Note: the PDK is modified. The flow below ran on IHP SG13G2 with a modified .lib file, in which the cells' delays, pin capacitances and power were randomly rescaled. The results are therefore not those of the original IHP SG13G2. The other PDK files (.lef, .gds, wire RC) are unchanged.

<file path="src/rtl/dac_sample_feeder.sv">
// Buffers incoming audio samples and ramps the DAC output linearly
// from one sample to the next on a fixed tick grid.
module dac_sample_feeder #(
    parameter int FIFO_DEPTH   = 16,
    parameter int TICK_DIV     = 1000,
    parameter int INTERP_SHIFT = 3
) (
    input  logic                          clk_in,
    input  logic                          RST,
    input  logic signed [31:0]            data_in,
    input  logic                          data_valid,
    output logic                          data_ready,
    output logic signed [31:0]            data_out,
    output logic                          underrun,
    output logic [$clog2(FIFO_DEPTH):0]   fifo_level
);

    localparam int AW = $clog2(FIFO_DEPTH);
    localparam int TW = $clog2(TICK_DIV);
    localparam int SW = INTERP_SHIFT + 1;

    localparam logic [AW:0]   FULL      = (AW + 1)'(FIFO_DEPTH);
    localparam logic [TW-1:0] TICK_LAST = TW'(TICK_DIV - 1);
    localparam logic [SW-1:0] SUB_LAST  = SW'((1 << INTERP_SHIFT) - 1);

    typedef enum logic [1:0] {
        IDLE,
        LOAD,
        RAMP
    } state_t;

    state_t state;

    logic signed [31:0] mem [FIFO_DEPTH];
    logic [AW-1:0]      wr_ptr;
    logic [AW-1:0]      rd_ptr;
    logic               push;
    logic               pop;
    logic signed [31:0] fifo_head;

    logic [TW-1:0]      tick_cnt;
    logic               tick;

    logic signed [31:0] target_r;
    logic signed [31:0] step_r;
    logic [SW-1:0]      sub_cnt;
    logic signed [32:0] diff;
    logic signed [31:0] step_next;

    assign data_ready = (fifo_level != FULL);
    assign push       = data_valid && data_ready;
    assign pop        = (state == LOAD);
    assign fifo_head  = mem[rd_ptr];

    // One extra bit keeps the difference exact before the shift.
    assign diff      = {fifo_head[31], fifo_head} - {data_out[31], data_out};
    assign step_next = 32'(diff >>> INTERP_SHIFT);

    assign tick = (tick_cnt == TICK_LAST);

    always_ff @(posedge clk_in) begin
        if (push) begin
            mem[wr_ptr] <= data_in;
        end
    end

    always_ff @(posedge clk_in or posedge RST) begin
        if (RST) begin
            wr_ptr     <= '0;
            rd_ptr     <= '0;
            fifo_level <= '0;
        end else begin
            if (push) begin
                wr_ptr <= wr_ptr + AW'(1);
            end
            if (pop) begin
                rd_ptr <= rd_ptr + AW'(1);
            end
            if (push && !pop) begin
                fifo_level <= fifo_level + (AW + 1)'(1);
            end else if (pop && !push) begin
                fifo_level <= fifo_level - (AW + 1)'(1);
            end
        end
    end

    always_ff @(posedge clk_in or posedge RST) begin
        if (RST) begin
            tick_cnt <= '0;
        end else if (tick) begin
            tick_cnt <= '0;
        end else begin
            tick_cnt <= tick_cnt + TW'(1);
        end
    end

    always_ff @(posedge clk_in or posedge RST) begin
        if (RST) begin
            state    <= IDLE;
            data_out <= '0;
            target_r <= '0;
            step_r   <= '0;
            sub_cnt  <= '0;
            underrun <= 1'b0;
        end else begin
            underrun <= 1'b0;
            unique case (state)
                IDLE: begin
                    if (fifo_level != '0) begin
                        state <= LOAD;
                    end
                end
                LOAD: begin
                    target_r <= fifo_head;
                    step_r   <= step_next;
                    sub_cnt  <= '0;
                    state    <= RAMP;
                end
                RAMP: begin
                    if (tick) begin
                        // Land exactly on the target to drop shift residue.
                        if (sub_cnt == SUB_LAST) begin
                            data_out <= target_r;
                            if (fifo_level != '0) begin
                                state <= LOAD;
                            end else begin
                                state    <= IDLE;
                                underrun <= 1'b1;
                            end
                        end else begin
                            data_out <= data_out + step_r;
                            sub_cnt  <= sub_cnt + SW'(1);
                        end
                    end
                end
                default: begin
                    state <= IDLE;
                end
            endcase
        end
    end

endmodule

</file>
<file path="config.mk">
export PLATFORM = ihp-sg13g2
export DESIGN_NAME = dac_sample_feeder
export DESIGN_NICKNAME = d
export VERILOG_FILES = /design/src/rtl/dac_sample_feeder.sv
export SDC_FILE = /design/constraint.sdc
export NUM_CORES = 1
export LEC_CHECK = 0
export ABC_CLOCK_PERIOD_IN_PS = 2900
export BUFFER_PORTS_ARGS = -buffer_cell sg13g2_buf_4
export CAP_MARGIN = 30
export CORE_ASPECT_RATIO = 0.9
export CORE_MARGIN = 24
export CORE_UTILIZATION = 50
export DETAILED_ROUTE_END_ITERATION = 7
export LIB_FILES = /design/modified/sg13g2_stdcell_typ_1p20V_25C.lib
export PLACE_DENSITY_LB_ADDON = 0.3
export SYNTH_ARGS = -nofsm -noshare
export SYNTH_HDL_FRONTEND = slang
export SYNTH_SLANG_ARGS = --single-unit
</file>
<file path="constraint.sdc">
create_clock -name clk_in -period 2.9 [get_ports clk_in]
set_input_delay 0.29 -clock clk_in [delete_from_list [all_inputs] [get_ports clk_in]]
set_output_delay 0.29 -clock clk_in [all_outputs]
set_load 0.03 [all_outputs]
</file>
<file path="ihp-sg13g2_excerpts/config.mk">
# From ihp-sg13g2/config.mk (excerpt)
# The design's config.mk overrides what is set with ?=.
export DONT_USE_CELLS += \
sg13g2_lgcp_1 \
sg13g2_sighold \
sg13g2_slgcp_1 \
sg13g2_dfrbp_2
export CORE_MARGIN ?= 17.5
export PLACE_DENSITY ?= 0.65
export MIN_ROUTING_LAYER    ?= Metal2
export MAX_ROUTING_LAYER    ?= Metal5
</file>
<file path="ihp-sg13g2_excerpts/tech.lef">
# From ihp-sg13g2/lef/sg13g2_tech.lef (excerpt)
LAYER Metal2
  TYPE ROUTING ;
  DIRECTION VERTICAL ;
  PITCH 0.48 ;
  WIDTH 0.20 ;
END Metal2
LAYER Metal3
  TYPE ROUTING ;
  DIRECTION HORIZONTAL ;
  PITCH 0.42 ;
  WIDTH 0.20 ;
END Metal3
LAYER Metal4
  TYPE ROUTING ;
  DIRECTION VERTICAL ;
  PITCH 0.48 ;
  WIDTH 0.20 ;
END Metal4
LAYER Metal5
  TYPE ROUTING ;
  DIRECTION HORIZONTAL ;
  PITCH 0.42 ;
  WIDTH 0.20 ;
END Metal5
# From ihp-sg13g2/lef/sg13g2_stdcell.lef (excerpt)
SITE CoreSite
  CLASS CORE ;
  SIZE 0.48 BY 3.78 ;
END CoreSite
</file>
<file path="ihp-sg13g2_excerpts/setRC.tcl">
# From ihp-sg13g2/setRC.tcl (excerpt)
# Resistance in kohm and capacitance in pF, per um of wire. Final timing uses extracted values instead.
set_layer_rc -layer Metal2 -resistance 2.53519E-03 -capacitance 1.69121E-04
set_layer_rc -layer Metal3 -resistance 1.54329E-03 -capacitance 1.82832E-04
set_layer_rc -layer Metal4 -resistance 6.31424E-04 -capacitance 1.66454E-04
set_layer_rc -layer Metal5 -resistance 6.84051E-04 -capacitance 8.57431E-05
set_wire_rc -signal -resistance 2.07259E-03 -capacitance 1.73072E-04
set_wire_rc -clock -resistance 2.48603E-03 -capacitance 1.44812E-04
</file>
<file path="ihp-sg13g2_excerpts/modified/cells.lib">
/* modified .lib: these are not the original PDK's values */
/* An excerpt, not the whole library; the values are the modified ones that the flow read. Cells:
   for some kinds of gate, the type with the most instances after synthesis of the first run. It
   also covers part of the worst setup path after synthesis of the first run. Delay tables are given
   for some arcs of that path, cut to the rows and columns near its slews and loads. Where several
   tables fit an arc's edges, the slowest sets its delay; tables that set no delay on this path are
   left out. Further tables are examples, with their first few index points only. Other cells,
   attributes and tables are omitted. */
/* /design/modified/sg13g2_stdcell_typ_1p20V_25C.lib (modified) */
library (sg13g2_stdcell_typ_1p20V_25C) {
  delay_model : table_lookup;
  capacitive_load_unit (1,pf);
  leakage_power_unit : "1pW";
  time_unit : "1ns";
  voltage_unit : "1V";
  nom_voltage : 1.2;
  power_lut_template (POWER_7x7ds1) {
    variable_1 : input_transition_time;
    variable_2 : total_output_net_capacitance;
  }
  lu_table_template (TIMING_DELAY_7x7ds1) {
    variable_1 : input_net_transition;
    variable_2 : total_output_net_capacitance;
  }
  power_lut_template (passive_POWER_7x1ds1) {
    variable_1 : input_transition_time;
  }
  cell (sg13g2_a21oi_1) {
    area : 9.072;
    cell_leakage_power : 131.649;
    pin (Y) {
      direction : "output";
      function : "!((A1*A2)+B1)";
      timing () {
        related_pin : "A2";
        timing_sense : negative_unate;
        timing_type : combinational;
        cell_fall (TIMING_DELAY_7x7ds1) {
          index_1 ("0.0186, 0.0966");
          index_2 ("0.001, 0.0234");
          values ( \
            "0.0310457, 0.0981525", \
            "0.0514929, 0.124664" \
          );
        }
      }
    }
    pin (A1) {
      direction : "input";
      capacitance : 0.00310434;
      rise_capacitance : 0.0030755;
      fall_capacitance : 0.00313318;
    }
    pin (A2) {
      direction : "input";
      capacitance : 0.00314097;
      rise_capacitance : 0.00318869;
      fall_capacitance : 0.00309325;
    }
    pin (B1) {
      direction : "input";
      capacitance : 0.00296464;
      rise_capacitance : 0.00303726;
      fall_capacitance : 0.00289202;
    }
  }
  cell (sg13g2_and2_1) {
    area : 9.072;
    cell_leakage_power : 144.491;
    pin (X) {
      direction : "output";
      function : "(A*B)";
    }
    pin (A) {
      direction : "input";
      capacitance : 0.00190692;
      rise_capacitance : 0.00190828;
      fall_capacitance : 0.00190556;
    }
    pin (B) {
      direction : "input";
      capacitance : 0.00190209;
      rise_capacitance : 0.00194212;
      fall_capacitance : 0.00186206;
    }
  }
  cell (sg13g2_and4_1) {
    area : 14.5152;
    pin (X) {
      direction : "output";
      function : "(A*B*C*D)";
      timing () {
        related_pin : "A";
        timing_sense : positive_unate;
        timing_type : combinational;
        cell_rise (TIMING_DELAY_7x7ds1) {
          index_1 ("0.0186, 0.0966");
          index_2 ("0.001, 0.0234");
          values ( \
            "0.0762346, 0.131755", \
            "0.0963862, 0.152367" \
          );
        }
      }
    }
    pin (A) {
      direction : "input";
      capacitance : 0.00177733;
      rise_capacitance : 0.0017673;
      fall_capacitance : 0.00178736;
    }
    pin (B) {
      direction : "input";
      capacitance : 0.00187184;
      rise_capacitance : 0.0018977;
      fall_capacitance : 0.00184598;
    }
    pin (C) {
      direction : "input";
      capacitance : 0.00186839;
      rise_capacitance : 0.00190123;
      fall_capacitance : 0.00183556;
    }
    pin (D) {
      direction : "input";
      capacitance : 0.00187436;
      rise_capacitance : 0.00191428;
      fall_capacitance : 0.00183444;
    }
  }
  cell (sg13g2_buf_1) {
    area : 7.2576;
    cell_leakage_power : 145.618;
    pin (X) {
      direction : "output";
      function : "A";
      internal_power () {
        related_pin : "A";
        rise_power (POWER_7x7ds1) {
          index_1 ("0.0186, 0.0966, 0.174");
          index_2 ("0.001, 0.0234");
          values ( \
            "0.00382866, 0.00410336", \
            "0.00364684, 0.003872", \
            "0.0036723, 0.00383747" \
          );
        }
      }
    }
    pin (A) {
      direction : "input";
      capacitance : 0.00176544;
      rise_capacitance : 0.00178833;
      fall_capacitance : 0.00174256;
    }
  }
  cell (sg13g2_buf_16) {
    area : 45.36;
    pin (X) {
      direction : "output";
      function : "A";
      timing () {
        related_pin : "A";
        timing_sense : positive_unate;
        timing_type : combinational;
        cell_rise (TIMING_DELAY_7x7ds1) {
          index_1 ("0.0186, 0.0966, 0.174");
          index_2 ("0.001, 0.3744");
          values ( \
            "0.0722008, 0.167625", \
            "0.120757, 0.217721", \
            "0.152254, 0.251818" \
          );
        }
      }
    }
    pin (A) {
      direction : "input";
      capacitance : 0.0132989;
      rise_capacitance : 0.0135219;
      fall_capacitance : 0.0130759;
    }
  }
  cell (sg13g2_dfrbpq_1) {
    area : 48.9888;
    cell_leakage_power : 377.782;
    pin (Q) {
      direction : "output";
      function : "IQ";
      timing () {
        related_pin : "CLK";
        timing_sense : non_unate;
        timing_type : rising_edge;
        cell_rise (TIMING_DELAY_7x7ds1) {
          index_1 ("0.0186, 0.0966");
          index_2 ("0.001, 0.0234");
          values ( \
            "0.182885, 0.259221", \
            "0.226843, 0.303851" \
          );
        }
      }
    }
    pin (CLK) {
      direction : "input";
      capacitance : 0.00304665;
      rise_capacitance : 0.00326629;
      fall_capacitance : 0.0027904;
      internal_power () {
        rise_power (passive_POWER_7x1ds1) {
          index_1 ("0.0186, 0.0966");
          values ( \
            "0.00950025, 0.00916803" \
          );
        }
      }
    }
    pin (D) {
      direction : "input";
      capacitance : 0.00156158;
      rise_capacitance : 0.00155048;
      fall_capacitance : 0.00157269;
    }
    pin (RESET_B) {
      direction : "input";
      capacitance : 0.00559533;
      rise_capacitance : 0.00560625;
      fall_capacitance : 0.00558622;
    }
    ff (IQ,IQN) {
      clear : "RESET_B'";
      clocked_on : "CLK";
      next_state : "D";
    }
  }
  cell (sg13g2_inv_1) {
    area : 5.4432;
    cell_leakage_power : 43.4722;
    pin (Y) {
      direction : "output";
      function : "!(A)";
      timing () {
        related_pin : "A";
        timing_sense : negative_unate;
        timing_type : combinational;
        cell_rise (TIMING_DELAY_7x7ds1) {
          index_1 ("0.0186, 0.0966, 0.174");
          index_2 ("0.001, 0.0234");
          values ( \
            "0.0189195, 0.0781051", \
            "0.0366467, 0.117189", \
            "0.0455026, 0.148148" \
          );
        }
      }
    }
    pin (A) {
      direction : "input";
      capacitance : 0.00263805;
      rise_capacitance : 0.00268566;
      fall_capacitance : 0.00259045;
    }
  }
  cell (sg13g2_mux2_1) {
    area : 18.144;
    cell_leakage_power : 234.022;
    pin (X) {
      direction : "output";
      function : "(!S*A0)+(S*A1)";
      internal_power () {
        related_pin : "S";
        rise_power (POWER_7x7ds1) {
          index_1 ("0.0186, 0.0966, 0.174");
          index_2 ("0.001, 0.0234");
          values ( \
            "0.00689835, 0.0071876", \
            "0.00682893, 0.00710351", \
            "0.00680521, 0.00702599" \
          );
        }
      }
    }
    pin (A0) {
      direction : "input";
      capacitance : 0.00228005;
      rise_capacitance : 0.00231487;
      fall_capacitance : 0.00224523;
    }
    pin (A1) {
      direction : "input";
      capacitance : 0.00236538;
      rise_capacitance : 0.00240006;
      fall_capacitance : 0.0023307;
    }
    pin (S) {
      direction : "input";
      capacitance : 0.00414125;
      rise_capacitance : 0.0041792;
      fall_capacitance : 0.0041033;
    }
  }
  cell (sg13g2_mux4_1) {
    area : 38.1024;
    pin (X) {
      direction : "output";
      function : "(A0*(!S0*!S1))+(A1*(S0*!S1))+(A2*(!S0*S1))+(A3*(S0*S1))";
      timing () {
        related_pin : "A1";
        timing_sense : positive_unate;
        timing_type : combinational;
        cell_fall (TIMING_DELAY_7x7ds1) {
          index_1 ("0.0186, 0.0966, 0.174");
          index_2 ("0.001, 0.0234");
          values ( \
            "0.122956, 0.183405", \
            "0.146175, 0.206675", \
            "0.164686, 0.22563" \
          );
        }
      }
    }
    pin (A0) {
      direction : "input";
      capacitance : 0.00228157;
      rise_capacitance : 0.00231722;
      fall_capacitance : 0.00224591;
    }
    pin (A1) {
      direction : "input";
      capacitance : 0.00226299;
      rise_capacitance : 0.00229645;
      fall_capacitance : 0.00222953;
    }
    pin (A2) {
      direction : "input";
      capacitance : 0.00228046;
      rise_capacitance : 0.0023147;
      fall_capacitance : 0.00224623;
    }
    pin (A3) {
      direction : "input";
      capacitance : 0.0023311;
      rise_capacitance : 0.00236438;
      fall_capacitance : 0.00229782;
    }
    pin (S0) {
      direction : "input";
      capacitance : 0.006764;
      rise_capacitance : 0.00806114;
      fall_capacitance : 0.00546686;
    }
    pin (S1) {
      direction : "input";
      capacitance : 0.0041148;
      rise_capacitance : 0.00416011;
      fall_capacitance : 0.0040695;
    }
  }
  cell (sg13g2_nand2_1) {
    area : 7.2576;
    cell_leakage_power : 60.9342;
    pin (Y) {
      direction : "output";
      function : "!(A*B)";
    }
    pin (A) {
      direction : "input";
      capacitance : 0.00282821;
      rise_capacitance : 0.00286909;
      fall_capacitance : 0.00278734;
    }
    pin (B) {
      direction : "input";
      capacitance : 0.00291856;
      rise_capacitance : 0.00303411;
      fall_capacitance : 0.002803;
    }
  }
  cell (sg13g2_nand2b_1) {
    area : 9.072;
    pin (Y) {
      direction : "output";
      function : "!(!A_N*B)";
      timing () {
        related_pin : "B";
        timing_sense : negative_unate;
        timing_type : combinational;
        cell_rise (TIMING_DELAY_7x7ds1) {
          index_1 ("0.0186, 0.0966");
          index_2 ("0.001, 0.0234");
          values ( \
            "0.0232795, 0.0805336", \
            "0.0465819, 0.119107" \
          );
        }
      }
    }
    pin (A_N) {
      direction : "input";
      capacitance : 0.00219734;
      rise_capacitance : 0.00222666;
      fall_capacitance : 0.00216801;
    }
    pin (B) {
      direction : "input";
      capacitance : 0.00296486;
      rise_capacitance : 0.00308084;
      fall_capacitance : 0.0028489;
    }
  }
  cell (sg13g2_nor2_1) {
    area : 7.2576;
    cell_leakage_power : 57.2172;
    pin (Y) {
      direction : "output";
      function : "!(A+B)";
    }
    pin (A) {
      direction : "input";
      capacitance : 0.00261498;
      rise_capacitance : 0.00259047;
      fall_capacitance : 0.00263949;
    }
    pin (B) {
      direction : "input";
      capacitance : 0.00251039;
      rise_capacitance : 0.00257378;
      fall_capacitance : 0.00244699;
    }
  }
  cell (sg13g2_nor2b_1) {
    area : 9.072;
    pin (Y) {
      direction : "output";
      function : "!(A+!B_N)";
      timing () {
        related_pin : "B_N";
        timing_sense : positive_unate;
        timing_type : combinational;
        cell_rise (TIMING_DELAY_7x7ds1) {
          index_1 ("0.0186, 0.0966");
          index_2 ("0.001, 0.0234");
          values ( \
            "0.0776418, 0.219455", \
            "0.113863, 0.255944" \
          );
        }
      }
    }
    pin (A) {
      direction : "input";
      capacitance : 0.00251419;
      rise_capacitance : 0.00257775;
      fall_capacitance : 0.00245064;
    }
    pin (B_N) {
      direction : "input";
      capacitance : 0.0019487;
      rise_capacitance : 0.00197467;
      fall_capacitance : 0.00192274;
    }
  }
  cell (sg13g2_o21ai_1) {
    area : 9.072;
    cell_leakage_power : 122.841;
    pin (Y) {
      direction : "output";
      function : "!((A1+A2)*B1)";
      timing () {
        related_pin : "B1";
        timing_sense : negative_unate;
        timing_type : combinational;
        when : "(!A1 * A2)";
        cell_fall (TIMING_DELAY_7x7ds1) {
          index_1 ("0.0186, 0.0966");
          index_2 ("0.001, 0.0234");
          values ( \
            "0.0259526, 0.106608", \
            "0.0436209, 0.140169" \
          );
        }
      }
    }
    pin (A1) {
      direction : "input";
      capacitance : 0.00289953;
      rise_capacitance : 0.00297919;
      fall_capacitance : 0.00281987;
    }
    pin (A2) {
      direction : "input";
      capacitance : 0.00287292;
      rise_capacitance : 0.00303368;
      fall_capacitance : 0.00271215;
    }
    pin (B1) {
      direction : "input";
      capacitance : 0.00276028;
      rise_capacitance : 0.00283767;
      fall_capacitance : 0.00268289;
    }
  }
  cell (sg13g2_or2_1) {
    area : 9.072;
    cell_leakage_power : 111.448;
    pin (X) {
      direction : "output";
      function : "(A+B)";
      timing () {
        related_pin : "A";
        timing_sense : positive_unate;
        timing_type : combinational;
        cell_rise (TIMING_DELAY_7x7ds1) {
          index_1 ("0.0186, 0.0966, 0.174");
          index_2 ("0.001, 0.0234");
          values ( \
            "0.0586214, 0.127235", \
            "0.0972716, 0.166429", \
            "0.122197, 0.192259" \
          );
        }
      }
    }
    pin (A) {
      direction : "input";
      capacitance : 0.00214781;
      rise_capacitance : 0.00213959;
      fall_capacitance : 0.00215603;
    }
    pin (B) {
      direction : "input";
      capacitance : 0.00199849;
      rise_capacitance : 0.0020436;
      fall_capacitance : 0.00195338;
    }
  }
  cell (sg13g2_tiehi) {
    area : 7.2576;
    cell_leakage_power : 79.5506;
    pin (L_HI) {
      direction : "output";
      function : "1";
    }
  }
  cell (sg13g2_xnor2_1) {
    area : 14.5152;
    cell_leakage_power : 260.988;
    pin (Y) {
      direction : "output";
      function : "!(A^B)";
      timing () {
        related_pin : "A";
        timing_sense : non_unate;
        timing_type : combinational;
        cell_rise (TIMING_DELAY_7x7ds1) {
          index_1 ("0.0186, 0.0966, 0.174");
          index_2 ("0.001, 0.0234");
          values ( \
            "0.0375333, 0.128626", \
            "0.0565371, 0.150822", \
            "0.0683426, 0.169993" \
          );
        }
      }
    }
    pin (A) {
      direction : "input";
      capacitance : 0.00449743;
      rise_capacitance : 0.00452398;
      fall_capacitance : 0.00447088;
    }
    pin (B) {
      direction : "input";
      capacitance : 0.00407065;
      rise_capacitance : 0.00408769;
      fall_capacitance : 0.00405361;
    }
  }
}
</file>
(results with the modified .lib)
After elaboration in Yosys (flattened, before gate mapping)
Memories as Yosys holds them, arrays and structs flattened. Index checks and enable logic that the tools add are counted.

RAM bits: 512. Flip-flop bits (word level): 124. Word-level logic and storage cells: 58. Memories: 1. Output and inout port bits: 39. Input port bits: 35.

Equal/unequal tests: 9. Reduce and logical (&&, ||, !) cells: 12. Mux-type cells: 18. Add/subtract/negate cells: 8.

Memories: mem (words 16, bits a word 32, rd ports 1, clocked after Yosys merged registers in 0, write ports 1, line 34) `logic signed [31:0] mem [FIFO_DEPTH];`.

Operators with widths (count): $sub A32 B32 Y33 (1); $add A32 B30 Y32 (1); $mux W32 (1); $add A4 B1 Y4 const B (3); $add A10 B1 Y10 const B (1); $eq A10 B10 Y1 const B (1); $mux W10 (1); $mux W5 (2); $mux W4 (2); $ne A2 B2 Y1 const B (4); $pmux W4 S2 (1); $mux W1 (7); $mux W2 (3); $pmux W2 S3 (1); $reduce_and A3 Y1 (2); $add A5 B1 Y5 const B (1); $ne A5 B5 Y1 const B (1); $reduce_bool A5 Y1 (1); $sub A5 B1 Y5 const B (1); $eq A4 B3 Y1 const B (1); $reduce_bool A2 Y1 (2); $logic_and A1 B1 Y1 (3); $eq A2 B1 Y1 const B (1); $eq A2 B2 Y1 const B (1); other kinds (3) (4).

Longest topological paths before layout
Gate-level depths: netlist of the first run.

Depth in word-level cells: 6. Gate-level depth with buffers: 25. Mapped depth without buffers: 18.

Least setup slack after synthesis of the first run
No wires, ideal clock.

Path kind: reg-to-reg. From: register rd_ptr[0]. To: register step_r[28]. Clock period less this slack: 2629 ps. Path slack: 271 ps. Cell stages (with the launch flop): 21. Data arrival time: 2493 ps. Path buffers: 10. Required time: 2764 ps. Path through: dfrbpq_1 -> buf_8 -> buf_8 -> buf_16 -> buf_8 -> buf_8 -> buf_8 -> buf_8 -> buf_4 -> buf_2 -> mux4_1 -> mux4_1 -> buf_1 -> nand2_1 -> and2_1 -> and4_1 -> nor2b_1 -> a21oi_1 -> o21ai_1 -> o21ai_1 -> nand2b_1.

Cells in the longest elaborated chain, start to end: 2.

Ends and longest elaborated chain: start: declaration (line 36) `logic [AW-1:0] rd_ptr;`; start signal: assignment (line 77) `rd_ptr <= rd_ptr + AW'(1);`; $mem_v2 Z16 W32; $sub A32 B32 Y33 (line 56) `assign diff = {fifo_head[31], fifo_head} - {data_out[31], data_out};`; end signal: assignment (line 115) `step_r <= step_next;`; end: declaration (line 45) `logic signed [31:0] step_r;`.

No other way between the ends. A chain may end at the register's enable or synchronous reset.

Worst setup path in the final report of the first run
From: register rd_ptr[1]. To: register step_r[27].

Same word-level chain as after synthesis.

Use of the excerpt's cells after synthesis of the first run
Cells by type: dfrbpq_1 (count 636, total area 31156.9 µm²); mux2_1 (count 551, total area 9997.3 µm²); buf_1 (count 233, total area 1691.0 µm²); mux4_1 (count 155, total area 5905.9 µm²); o21ai_1 (count 142, total area 1288.2 µm²); nand2_1 (count 125, total area 907.2 µm²); nor2_1 (count 87, total area 631.4 µm²); a21oi_1 (count 71, total area 644.1 µm²); xnor2_1 (count 68, total area 987.0 µm²); inv_1 (count 59, total area 321.1 µm²); nand2b_1 (count 36, total area 326.6 µm²); and2_1 (count 26, total area 235.9 µm²); or2_1 (count 13, total area 117.9 µm²); nor2b_1 (count 8, total area 72.6 µm²); buf_16 (count 6, total area 272.2 µm²); and4_1 (count 1, total area 14.5 µm²); tiehi (count 1, total area 7.3 µm²); other types (25) (count 302, total area 3910.8 µm²); all cells (count 2520, total area 58487.9 µm²).

Worst setup path after synthesis of the first run, arc by arc
No wires, ideal clock.

Path kind: reg-to-reg. Clock arrival at the launching flip-flop: 0.0000 ns.

Arc by arc: dfrbpq_1 (timing arc CLK -> Q, edges rise -> rise, input slew 0.0000 ns, load 0.0068 pF, arc delay 0.1921 ns); buf_8 (timing arc A -> X, edges rise -> rise, input slew 0.0461 ns, load 0.0136 pF, arc delay 0.0956 ns); buf_8 (timing arc A -> X, edges rise -> rise, input slew 0.0280 ns, load 0.0809 pF, arc delay 0.1184 ns); buf_16 (timing arc A -> X, edges rise -> rise, input slew 0.0688 ns, load 0.0677 pF, arc delay 0.1207 ns); buf_8 (timing arc A -> X, edges rise -> rise, input slew 0.0422 ns, load 0.0793 pF, arc delay 0.1266 ns); buf_8 (timing arc A -> X, edges rise -> rise, input slew 0.0684 ns, load 0.0793 pF, arc delay 0.1432 ns); buf_8 (timing arc A -> X, edges rise -> rise, input slew 0.0695 ns, load 0.0793 pF, arc delay 0.1438 ns); buf_8 (timing arc A -> X, edges rise -> rise, input slew 0.0695 ns, load 0.0756 pF, arc delay 0.1419 ns); buf_4 (timing arc A -> X, edges rise -> rise, input slew 0.0672 ns, load 0.0686 pF, arc delay 0.1969 ns); buf_2 (timing arc A -> X, edges rise -> rise, input slew 0.1085 ns, load 0.0806 pF, arc delay 0.2787 ns); mux4_1 (timing arc S0 -> X, edges rise -> fall, input slew 0.2227 ns, load 0.0022 pF, arc delay 0.2096 ns); mux4_1 (timing arc A1 -> X, edges fall -> fall, input slew 0.0299 ns, load 0.0017 pF, arc delay 0.1283 ns); buf_1 (timing arc A -> X, edges fall -> fall, input slew 0.0286 ns, load 0.0101 pF, arc delay 0.1024 ns); nand2_1 (timing arc B -> Y, edges fall -> rise, input slew 0.0531 ns, load 0.0103 pF, arc delay 0.0601 ns); and2_1 (timing arc A -> X, edges rise -> rise, input slew 0.0539 ns, load 0.0063 pF, arc delay 0.0651 ns); and4_1 (timing arc A -> X, edges rise -> rise, input slew 0.0269 ns, load 0.0052 pF, arc delay 0.0887 ns); nor2b_1 (timing arc B_N -> Y, edges rise -> rise, input slew 0.0318 ns, load 0.0032 pF, arc delay 0.0976 ns); a21oi_1 (timing arc A2 -> Y, edges rise -> fall, input slew 0.0541 ns, load 0.0027 pF, arc delay 0.0457 ns); o21ai_1 (timing arc A2 -> Y, edges fall -> rise, input slew 0.0287 ns, load 0.0028 pF, arc delay 0.0640 ns); o21ai_1 (timing arc B1 -> Y, edges rise -> fall, input slew 0.0567 ns, load 0.0028 pF, arc delay 0.0419 ns); nand2b_1 (timing arc B -> Y, edges fall -> rise, input slew 0.0399 ns, load 0.0016 pF, arc delay 0.0312 ns).

Data arrival time: 2.4925 ns. Required time: 2.7637 ns. Path slack: 0.2712 ns.

(results with the modified .lib)
==> results of run 1 <==
area by class of cell:
cell class,count,area share [%]
Multi-Input combinational cell,1513,35.2
Inverter,60,0.484
Tie cell,512,5.47
Sequential cell,636,45.9
Clock buffer,98,6.55
Timing Repair Buffer,475,6.38
through the flow:
stage	power, mW	setup slack (ps)	utilization [%]	area [µm²]
floorplan	18.5	158	-	62200
global placement	19.8	-140	54.4	63000
detailed placement	20.1	-173	54.4	63000
CTS	25.8	3.13	58.2	67400
global route	26.9	-37.1	58.6	67900
finish	25.8	33.9	58.6	67900
worst max-delay path by stage:
stage	end	start	depth (start not counted)	slack [ps]
5_1_grt	step_r[27]	rd_ptr[1]	20	-40
6_report	step_r[27]	rd_ptr[1]	19	30
3_5_place_dp	step_r[27]	rd_ptr[1]	19	-170
2_1_floorplan	data_out[0]	RST	1	160
4_1_cts	step_r[27]	rd_ptr[1]	20	3
3_3_place_gp	step_r[27]	rd_ptr[1]	20	-140
timing repair:
item                                    CTS  global route
hold endpoints to repair                  0            47
pin swaps                                 0            12
hold buffers                              0            17
gates resized for setup                   3            28
setup buffers                             0            10
endpoints found under the setup margin    8            12
state kept, by name (all words and copies together) (netlist names):
signal	cells
mem	512
sub_cnt	4
underrun	1
data_out	32
target_r	32
tick_cnt	10
state	2
fifo_level	5
rd_ptr	4
step_r	30
wr_ptr	4
layout by cell type, fill, tap and decap left out, types with 2 or more instances in the layout:
| cell | Yosys | final |
|---|---|---|
| sg13g2_dfrbpq_2 | 0 | 5 |
| sg13g2_and3_1 | 7 | 7 |
| sg13g2_o21ai_1 | 142 | 142 |
| sg13g2_nand2_1 | 125 | 125 |
| sg13g2_buf_8 | 26 | 4 |
| sg13g2_and2_1 | 26 | 26 |
| sg13g2_buf_4 | 21 | 80 |
| sg13g2_or4_1 | 4 | 4 |
| sg13g2_nor2b_1 | 8 | 8 |
| sg13g2_nor3_2 | 6 | 7 |
| sg13g2_buf_2 | 24 | 47 |
| sg13g2_nor4_2 | 8 | 8 |
| sg13g2_nor2_1 | 87 | 87 |
| sg13g2_nand2_2 | 2 | 2 |
| sg13g2_a221oi_1 | 22 | 22 |
| sg13g2_a22oi_1 | 28 | 28 |
| sg13g2_nand2b_1 | 36 | 36 |
| sg13g2_a21o_1 | 12 | 12 |
| sg13g2_tiehi | 1 | 512 |
| sg13g2_xnor2_1 | 68 | 68 |
| sg13g2_dlygate4sd3_1 | 0 | 17 |
| sg13g2_inv_1 | 59 | 59 |
| sg13g2_nor2_2 | 4 | 4 |
| sg13g2_nand3_1 | 35 | 35 |
| sg13g2_or3_1 | 6 | 6 |
| sg13g2_buf_1 | 233 | 327 |
| sg13g2_dfrbpq_1 | 636 | 631 |
| sg13g2_or2_1 | 13 | 13 |
| sg13g2_nor4_1 | 7 | 7 |
| sg13g2_nor3_1 | 32 | 31 |
| sg13g2_a21oi_1 | 71 | 71 |
| sg13g2_mux2_1 | 551 | 551 |
| sg13g2_xor2_1 | 23 | 23 |
| sg13g2_buf_16 | 6 | 98 |
| sg13g2_nand3b_1 | 10 | 10 |
| sg13g2_mux4_1 | 155 | 155 |
| sg13g2_nand4_1 | 16 | 16 |
| sg13g2_a21oi_2 | 4 | 4 |
routing by layer:
layer | GRT usage (%) | wire length, µm | part of all wire (%) | vias to the layer above
Metal4 | 0.335 | 2940 | 2.6 | 6
Metal1 | - | - | - | 10700
Metal5 | 0 | 122 | 0.11 | -
Metal2 | 22.0 | 56300 | 51 | 9745
Metal3 | 16.1 | 51600 | 46 | 445
power by group:
part | switching (mW) | internal, mW
Clock | 2.47 | 3.28
Combinational | 1.93 | 2.52
Sequential | 1.23 | 14.3
worst reg2reg max path: cells and delay by family, from the launching register on:
kind / cells / stage delay, ps
mux: 2 / 290
buf+inv: 3 / 640
compound gates: 6 / 610
flops: 1 / 340
simple gates: 8 / 900
logic make-up after synthesis:
group | count (synthesis)
multiplexers | 706
flip-flops | 636
AND/OR/NAND/NOR | 436
buffers and inverters | 370
AO/OA/AOI/OAI | 280
XOR/XNOR | 91
other | 1
==> reports/summary.txt, run 1 <==
effective utilization at floorplan = 50.5%
Die Y = 372 µm
number of I/O pins = 74
Compound-Gate Fraction of Synth Area = 4.75%
buffer cell driving the clock tree root = sg13g2_buf_16
endpoint of the worst-slack reg-to-reg timing path = step_r[27]
Reg area = 0.0312 mm²
clock buffers created by TritonCTS = 97
number of library cell types mapped by synthesis = 42
Final Skew = 40.2 ps
Reg2Reg Setup Slack = 30 ps
Post-layout nets = 3,330
Tapcell Cnt = 0
number of global-route vias before repair = 22,300
area share of the largest cell type after synthesis = 53.3%
summed instance area of the synthesized netlist = 0.0585 mm²
max-slew violation total from the final report = 0
Worst Path Buf+Inv = 3
Pre-Repair DR Iteration Count = 5
cell taking the most area after synthesis = sg13g2_dfrbpq_1
CP startpoint kind = flop
cell occurring most often along the worst timing path = sg13g2_o21ai_1
Worst Tran Pin Value = 624 ps
number of fillers in the final layout = 5,530
Total Routed Length = 111,000 µm
slowest stage delay, CP = 340 ps
area growth from synthesis to layout = 16.1%
Inst Count DP = 3,169
area fraction in and, or, nand and nor cells after synthesis = 6.65%
antenna diode instance count = 0
drt initial violations = 1,020
endpoints failing hold = 0
multiplexer area fraction after synthesis = 27.2%
Core Region = 0.116 mm²
unrepaired setup endpoints after global routing = true
signal arrival time at the worst endpoint = 3170 ps
GRT Util Overall = 9.45%
PD cells = 380 mW/mm²
endpoint kind of the worst setup timing path = flop
data required time of the worst path = 3200 ps
Min-Delay Path Depth = 2
cell with the largest stage delay on the worst path = sg13g2_dfrbpq_2
result of the run = finished, violations left
global route overflow = 0
Clock Path Buffers = 3
chain of cells forming the critical path = buf_1, buf_2, buf_2, mux4_1, mux4_1, nand2b_1, and2_1, nand4_1, nor4_2, nor4_2, a221oi_1, nand3b_1, a221oi_1, o21ai_1, a21oi_1, o21ai_1, o21ai_1, nor3_1, nand3b_1
Setup TNS = 0 ps
final cycle utilization of the critical path = 98.8%
Worst slew margin = 75.1%
TritonCTS clock tree = built
clock input transition at the sequential cells of the worst setup and hold paths = 30 ps
die footprint = 0.152 mm²
mean area per synthesized cell = 23.2 µm²
Seq cells post-synth = 636
die width = 409 µm
startpoint of the lowest-slack hold path = data_in[0]
cell family contributing the most delay on the critical path = simple AND/OR/NAND/NOR gates
max-fanout violation count = 1
gate count of the mapped netlist = 2,520
shortest clock period the worst path allows after layout = 2870 ps
largest vdd supply drop = 6.53 mV
flip-flop cell with the highest count after synthesis = sg13g2_dfrbpq_1
DR vias/cell = 6.33
number of antenna violations at the first check in global routing = 0
max-cap viol count = 0
CP Class = flop to flop
post-synthesis xor/xnor area fraction = 2.26%
destination of the worst hold path = mem[1][0]
worst reg2reg path startpoint = rd_ptr[1]
main combinational cell family by area after synthesis = multiplexers
footprint of the multi-input gates = 0.0239 mm²
Setup Viol. Count Final = 0
main area contributors after synthesis = sg13g2_dfrbpq_1 (53%), sg13g2_mux2_1 (17%), sg13g2_mux4_1 (10%), sg13g2_buf_1 (2.9%), sg13g2_o21ai_1 (2.2%)
count of input and output buffers = 73
fraction of the yosys area taken by sequential cells = 53.3%
number of sinks handled by clock tree synthesis = 636
commonest cells in the netlist = sg13g2_dfrbpq_1 (636), sg13g2_mux2_1 (551), sg13g2_buf_1 (233)
Fmax = 349 MHz
Crit Path Max Fanout = 8
Residual DRC = 0
most frequent cell after synthesis = sg13g2_dfrbpq_1
leakage dissipation = 4470 nW
sum of net half-perimeters after detailed placement = 84,400 µm
largest net degree at the start of global routing = 17
Worst Hold Margin = 72.3 ps
number of cell instances on the worst register-to-register path = 19
total number of vias = 20,900
Hold WC Path Type = input port to flop
non-filler instance count after layout = 3,294
H-tree level count = 4
failing checks = max-fanout violations
Synth Warn # = 1
row count = 85
final weighted congestion of routability-driven global placement = 0.467
global-route wire length before repair = 169,000 µm
latest clock arrival within the worst-skew pair = 440 ps
antenna violation net count after detailed routing = 0
routed length per instance = 33.7 µm
share of final-layout standard cells stronger than drive strength 1 = 8.01%
(Power assumes the default switching activity.)
==> run 2, diff against run 1 <==
--- a/config.mk
+++ b/config.mk
@@ -10,7 +10,7 @@
 export CAP_MARGIN = 30
 export CORE_ASPECT_RATIO = 0.9
 export CORE_MARGIN = 24
-export CORE_UTILIZATION = 50
+export CORE_UTILIZATION = 56
 export DETAILED_ROUTE_END_ITERATION = 7
 export LIB_FILES = /design/modified/sg13g2_stdcell_typ_1p20V_25C.lib
 export PLACE_DENSITY_LB_ADDON = 0.3
(results with the modified .lib)
==> run 2 against run 1 <==
Effect of this change:
- the run still ends with max-fanout violations unresolved
- die area fell by 9.4%
- hold slack got worse by 4.2 ps
- setup slack improved by 30 ps
- power decreased by 0.19%
- clock power barely moved
- global-route usage grew 0.81 points
- critical endpoint unchanged
- sequential power about the same
==> reports/summary.txt, run 2 (synthesis gave the netlist of run 1 again) <==
number of global-route vias before repair = 22,000 (-1.2%)
TritonCTS clock tree = built
largest net degree at the start of global routing = 17 (unchanged)
count of input and output buffers = 73 (unchanged)
result of the run = finished, violations left
latest clock arrival within the worst-skew pair = 430 ps (about the same)
largest vdd supply drop = 5.58 mV (-15%)
leakage dissipation = 3380 nW (-24%)
effective utilization at floorplan = 56.8% (+6.3 points)
worst slack, placed = -205 ps (-32.2 ps)
antenna violation net count after detailed routing = 0 (unchanged)
number of I/O pins = 74 (unchanged)
Clock Path Buffers = 3 (unchanged)
endpoint of the worst-slack reg-to-reg timing path = step_r[27]
logic gate share of total power = 17.1% (-0.2 points)
sum of net half-perimeters after detailed placement = 82,600 µm (-2.2%)
total number of vias = 21,100 (+1.2%)
shortest clock period the worst path allows after layout = 2840 ps (-30.2 ps)
Reg2Reg Setup Slack = 60 ps (+30 ps)
global route overflow = 0 (unchanged)
Worst Tran Pin Value = 825 ps (+201 ps)
clock buffers created by TritonCTS = 97 (unchanged)
max-cap viol count = 0 (unchanged)
internal cell power = 20.1 mW (-0.16%)
area post-placement = 0.0627 mm² (-0.47%)
DR vias/cell = 6.47 (+2.2%)
number of sinks handled by clock tree synthesis = 636 (unchanged)
drt initial violations = 1,088 (+6.7%)
final cycle utilization of the critical path = 97.8% (-1.0 points)
Worst slew margin = 67.1% (-8.0 points)
Residual DRC = 0 (unchanged)
Fmax = 353 MHz (+1.1%)
total power draw = 25.7 mW (-0.19%)
CP startpoint kind = flop
number of cell instances on the worst register-to-register path = 19 (unchanged)
non-filler instance count after layout = 3,261 (-1.0%)
post-layout worst setup margin = 64.1 ps (+30.2 ps)
Die Y = 355 µm (-4.8%)
PD cells = 380 mW/mm² (about the same)
failing checks = max-fanout violations
CP Class = flop to flop
max-fanout violation count = 1 (unchanged)
Final Skew = 14.4 ps (-25.8 ps)
flip-flop count of the largest register after layout = 512 (unchanged)
fraction of power consumed by sequential logic = 60.4% (about the same)
capturing instance or port of the critical path = step_r[27]
largest registers = mem: 512 flops, data_out: 32 flops, target_r: 32 flops
routed length per instance = 33.7 µm (about the same)
switching component of the power = 5.62 mW (-0.27%)
global-route wire length before repair = 167,000 µm (-1.2%)
GRT Util Overall = 10.3% (+0.81 points)
signal arrival time at the worst endpoint = 3130 ps (-40 ps)
number of fillers in the final layout = 4,515 (-18%)
Inst Count DP = 3,130 (-1.2%)
summed area of non-filler cells in the final layout = 0.0678 mm² (-0.14%)
antenna diode instance count = 0 (unchanged)
Post-layout nets = 3,297 (-0.99%)
fraction of power spent switching nets = 21.8% (about the same)
buffer cell driving the clock tree root = sg13g2_buf_16
start point of the critical path = rd_ptr[1]
number of antenna violations at the first check in global routing = 0 (unchanged)
Setup Viol. Count Final = 0 (unchanged)
register with the highest flop count = mem
unrepaired setup endpoints after global routing = true
max-slew violation total from the final report = 0 (unchanged)
final weighted congestion of routability-driven global placement = 0.456 (-2.4%)
Hold WC Path Type = input port to flop
most frequent cells in the layout = sg13g2_dfrbpq_1 (625), sg13g2_mux2_1 (551), sg13g2_tiehi (512)
Pre-Repair DR Iteration Count = 5 (unchanged)
share of final-layout standard cells stronger than drive strength 1 = 8.46% (+0.45 points)
final core utilization = 65.9% (+7.3 points)
row count = 80 (-5.9%)
Total Routed Length = 110,000 µm (-1.0%)
Tapcell Cnt = 0 (unchanged)
clock input transition at the sequential cells of the worst setup and hold paths = 30 ps (about the same)
area growth from synthesis to layout = 15.9%
worst reg2reg path startpoint = rd_ptr[1]
die width = 389 µm (-4.9%)
die footprint = 0.138 mm² (-9.4%)
endpoints failing hold = 0 (unchanged)
H-tree level count = 4 (unchanged)
Core Region = 0.103 mm² (-11%)
most common cell after layout, fill and taps aside = sg13g2_dfrbpq_1
clock power share = 22.4% (about the same)
endpoint kind of the worst setup timing path = flop
Crit Path Max Fanout = 6 (-2)
data required time of the worst path = 3190 ps (about the same)
## run 2: cell types whose count changed in the layout (fill, tap and decap cells not counted)
cell	before	now
sg13g2_buf_2	47	43
sg13g2_buf_4	80	83
sg13g2_dlygate4sd3_1	17	15
sg13g2_buf_16	98	99
sg13g2_buf_1	327	290
sg13g2_dfrbpq_2	5	11
sg13g2_dfrbpq_1	631	625
sg13g2_buf_8	4	10
## run 2: stage by stage
| step | hold slack (ps) | TNS, ps |
|---|---|---|
| after floorplan | 279 | 0 |
| after global placement | 288 | -223 |
| after detailed placement | 300 | -828 |
| after CTS | 0.269 | 0 |
| after global routing | 4.42 | -268 |
| final | 68.1 | 0 |
## run 2: cell type report
type | instances | area [µm²] | share of cell area, %
Multi-Input combinational cell | 1513 | 23900 | 35.3
Sequential cell | 636 | 31200 | 46.0
Tie cell | 512 | 3720 | 5.48
Clock buffer | 98 | 4450 | 6.56
Inverter | 60 | 328 | 0.484
Timing Repair Buffer | 442 | 4230 | 6.23
## run 2: worst min-delay path by stage
stage / startpoint / endpoint / slack [ps] / depth (start not counted)
after floorplan: sub_cnt[3] / sub_cnt[2] / 280 / 1
after global placement: sub_cnt[3] / sub_cnt[2] / 290 / 1
after detailed placement: sub_cnt[3] / sub_cnt[2] / 300 / 1
after CTS: data_in[5] / mem[11][5] / 0.3 / 2
after global routing: data_in[8] / mem[6][8] / 4 / 2
final: data_in[8] / mem[8][8] / 70 / 2
## run 2: repair_timing
item / CTS / global route
setup endpoints to repair: 5 / 14
setup buffers: 0 / 18
pin swaps: 0 / 26
endpoints found under the hold margin: 21 / 9
gates resized for setup: 23 / 43
hold buffers: 9 / 6
## run 2: routing by layer
layer | up-vias | wire length (µm) | global-route usage, %
Metal1 | 10600 | - | -
Metal2 | 9991 | 58000 | 25.0
Metal5 | - | 0 | 0
Metal4 | 0 | 3220 | 0.257
Metal3 | 507 | 48600 | 16.6
## run 2: critical path, cell delays in order (launching register included)
cell and delay (ps):
sg13g2_dfrbpq_2 300, sg13g2_buf_8 170, sg13g2_mux4_1 180, sg13g2_mux4_1 240
sg13g2_nor3_2 100, sg13g2_o21ai_1 70, sg13g2_a221oi_1 100, sg13g2_a221oi_1 90
sg13g2_a221oi_1 170, sg13g2_nor4_2 100, sg13g2_nor4_2 220, sg13g2_a221oi_1 90
sg13g2_nand3b_1 170, sg13g2_a221oi_1 100, sg13g2_o21ai_1 90, sg13g2_a21oi_1 70
sg13g2_o21ai_1 70, sg13g2_o21ai_1 140, sg13g2_nand4_1 140, sg13g2_nand3b_1 60
## run 2: power by group through the flow
stage / Sequential, mW / Combinational, mW / Clock (mW)
2_1_floorplan: 15.1 / 3.42 / 0
3_3_place_gp: 15.5 / 4.15 / 0
3_5_place_dp: 15.7 / 4.33 / 0
4_1_cts: 15.6 / 4.40 / 5.80
5_1_grt: 15.8 / 4.83 / 6.12
6_report: 15.6 / 4.41 / 5.78
==> run 3, diff against run 2 <==
--- a/config.mk
+++ b/config.mk
@@ -13,7 +13,8 @@
 export CORE_UTILIZATION = 56
 export DETAILED_ROUTE_END_ITERATION = 7
 export LIB_FILES = /design/modified/sg13g2_stdcell_typ_1p20V_25C.lib
-export PLACE_DENSITY_LB_ADDON = 0.3
+export MAX_ROUTING_LAYER = Metal4
+export PLACE_DENSITY_LB_ADDON = 0.1
 export SYNTH_ARGS = -nofsm -noshare
 export SYNTH_HDL_FRONTEND = slang
 export SYNTH_SLANG_ARGS = --single-unit
(results with the modified .lib)
==> run 3 against run 2 <==
Effect of this change:
- the flow still finishes with violations (max-fanout violations)
- routed wire length is 2.2% higher
- clock power hardly changed
- utilization increased by 0.47 points
- critical path depth increased by 1
- fmax increased by 1.5%
- non-clock buffer count grew 50
- sequential share of layout area shrank 0.32 points
- critical path type unchanged
==> reports/summary.txt, run 3 (synthesis gave the netlist of run 1 again) <==
result of the run = finished, violations left
failing checks = max-fanout violations
number of sinks handled by clock tree synthesis = 636 (unchanged)
buffer cell driving the clock tree root = sg13g2_buf_16
Residual DRC = 0 (unchanged)
Pre-Repair DR Iteration Count = 4 (-1)
endpoint of the worst-slack reg-to-reg timing path = step_r[27]
Final Skew = 9.34 ps (-5.09 ps)
clock buffers created by TritonCTS = 97 (unchanged)
CP startpoint kind = flop
capturing instance or port of the critical path = step_r[27]
cell family contributing the most delay on the critical path = compound AO/OA/AOI/OAI gates
cell with the largest stage delay on the worst path = sg13g2_dfrbpq_2
leakage dissipation = 3320 nW (-2.0%)
data required time of the worst path = 3190 ps (about the same)
fraction of power consumed by sequential logic = 60.3% (about the same)
Tapcell Cnt = 0 (unchanged)
antenna diode instance count = 0 (unchanged)
flip-flop count of the largest register after layout = 512 (unchanged)
signal arrival time at the worst endpoint = 3080 ps (-50 ps)
clock power share = 22.5% (about the same)
largest registers = mem: 512 flops, data_out: 32 flops, target_r: 32 flops
area growth from synthesis to layout = 16.7%
max-cap viol count = 0 (unchanged)
final core utilization = 66.3% (+0.47 points)
Hold WC Path Type = input port to flop
Detail Route Metal3 WL = 53,800 µm (+11%)
routed length per instance = 33.9 µm (+0.69%)
Inst Count DP = 3,163 (+1.1%)
logic gate share of total power = 17.3% (+0.2 points)
total number of vias = 21,000 (-0.48%)
DR vias/cell = 6.34 (-2.0%)
most common cell after layout, fill and taps aside = sg13g2_dfrbpq_1
count of input and output buffers = 73 (unchanged)
internal cell power = 20.2 mW (+0.19%)
global-route wire length before repair = 169,000 µm (+1.7%)
endpoint kind of the worst setup timing path = flop
sum of net half-perimeters after detailed placement = 84,000 µm (+1.7%)
antenna violation net count after detailed routing = 0 (unchanged)
Post-layout nets = 3,347 (+1.5%)
Worst Hold Margin = 71.6 ps (+3.50 ps)
register with the highest flop count = mem
Die Y = 355 µm (unchanged)
Metal2 Routed Length = 56,300 µm (-3.0%)
fraction of power spent switching nets = 21.9% (+0.094 points)
global route overflow = 0 (unchanged)
number of I/O pins = 74 (unchanged)
PD cells = 378 mW/mm² (-0.40%)
die footprint = 0.138 mm² (unchanged)
Worst Tran Pin Value = 508 ps (-317 ps)
TritonCTS clock tree = built
unrepaired setup endpoints after global routing = true
non-filler instance count after layout = 3,311 (+1.5%)
Worst slew margin = 79.7% (+13 points)
latest clock arrival within the worst-skew pair = 430 ps (about the same)
largest vdd supply drop = 13.8 mV (+150%)
final cycle utilization of the critical path = 96.4% (-1.4 points)
start point of the critical path = rd_ptr[0]
number of cell instances on the worst register-to-register path = 20 (+1)
Fmax = 358 MHz (+1.5%)
H-tree level count = 4 (unchanged)
slowest stage delay, CP = 310 ps (about the same)
GRT Util Overall = 14.4% (+4.2 points)
Metal4 wire len = 2230 µm (-31%)
CP Class = flop to flop
Highest Signal Layer = Metal4
max-fanout violation count = 1 (unchanged)
row count = 80 (unchanged)
die width = 389 µm (unchanged)
number of antenna violations at the first check in global routing = 0 (unchanged)
clock input transition at the sequential cells of the worst setup and hold paths = 30 ps (about the same)
shortest clock period the worst path allows after layout = 2800 ps (-40.5 ps)
Worst Path Buf+Inv = 3 (+2)
effective utilization at floorplan = 56.8% (unchanged)
total power draw = 25.8 mW (+0.31%)
share of final-layout standard cells stronger than drive strength 1 = 8.55% (+0.084 points)
max-slew violation total from the final report = 0 (unchanged)
Total Routed Length = 112,000 µm (+2.2%)
number of fillers in the final layout = 4,608 (+2.1%)
Crit Path Max Fanout = 8 (+2)
endpoints failing hold = 0 (unchanged)
Reg2Reg Setup Slack = 100 ps (+40 ps)
most frequent cells in the layout = sg13g2_dfrbpq_1 (624), sg13g2_mux2_1 (550), sg13g2_tiehi (512)
chain of cells forming the critical path = buf_16, buf_8, buf_4, mux4_1, mux4_1, nand2b_2, o21ai_1, nand3_1, nand2_1, a221oi_1, a221oi_1, a221oi_1, nand3b_1, a221oi_1, o21ai_1, a21oi_1, o21ai_1, o21ai_1, nand4_1, nand3b_1
final weighted congestion of routability-driven global placement = 0.599 (+31%)
Clock Path Buffers = 3 (unchanged)
switching component of the power = 5.66 mW (+0.74%)
number of global-route vias before repair = 22,500 (+2.1%)
drt initial violations = 1,031 (-5.2%)
largest net degree at the start of global routing = 17 (unchanged)
Setup Viol. Count Final = 0 (unchanged)
Core Region = 0.103 mm² (unchanged)
worst reg2reg path startpoint = rd_ptr[0]
CP Depth = 20 (+1)
-- run 3: changes by cell type in the layout (fill, tap and decap cells not counted), sizes merged --
cell and change:
buf +52, dlygate4sd3 -2
-- run 3: final cells by class --
class                      count  area (µm²)  area share, %
clock buffer                  98        4450           6.51
sequential                   636       31200           45.7
timing repair buffer         492        4680           6.86
tie                          512        3720           5.44
inverter                      60         328          0.481
multi-input combinational   1513       23900           35.0
-- run 3: how the worst min path moves through the flow --
stage / startpoint / end / slack, ps / cells after the start
after floorplan: sub_cnt[3] / sub_cnt[2] / 280 / 1
after global placement: tick_cnt[2] / tick_cnt[2] / 290 / 1
after detailed placement: tick_cnt[2] / tick_cnt[2] / 300 / 1
after CTS: data_in[28] / mem[4][28] / 3 / 2
after global routing: data_in[18] / mem[0][18] / 8 / 2
final: data_in[4] / mem[14][4] / 70 / 2
-- run 3: timing repair --
action,4_1_cts,5_1_grt
setup endpoints to repair,7,13
setup buffers,1,37
gates resized for setup,10,66
hold buffers,5,8
pin swaps,0,37
hold endpoints to repair,7,10
-- run 3: power groups by stage --
stage	logic, mW	clock network, mW	registers, mW
floorplan	3.42	0	15.1
global placement	4.25	0	15.6
detailed placement	4.39	0	15.7
CTS	4.45	5.82	15.6
global route	4.93	6.15	15.8
finish	4.46	5.80	15.6
-- run 3: per-stage QoR --
step                instance area [µm²]  TNS [ps]  setup WS, ps
detailed placement                62900      -698          -174
finish                            68300         0           105
global route                      68300      -101         -68.5
floorplan                         62200         0           158
global placement                  62900     -39.2         -39.2
CTS                               67500         0          4.36
-- run 3: layer usage --
metal | global-route usage, % | vias up
Metal5 | - | -
Metal4 | 0.106 | 0
Metal3 | 18.4 | 392
Metal2 | 23.8 | 9931
Metal1 | - | 10700
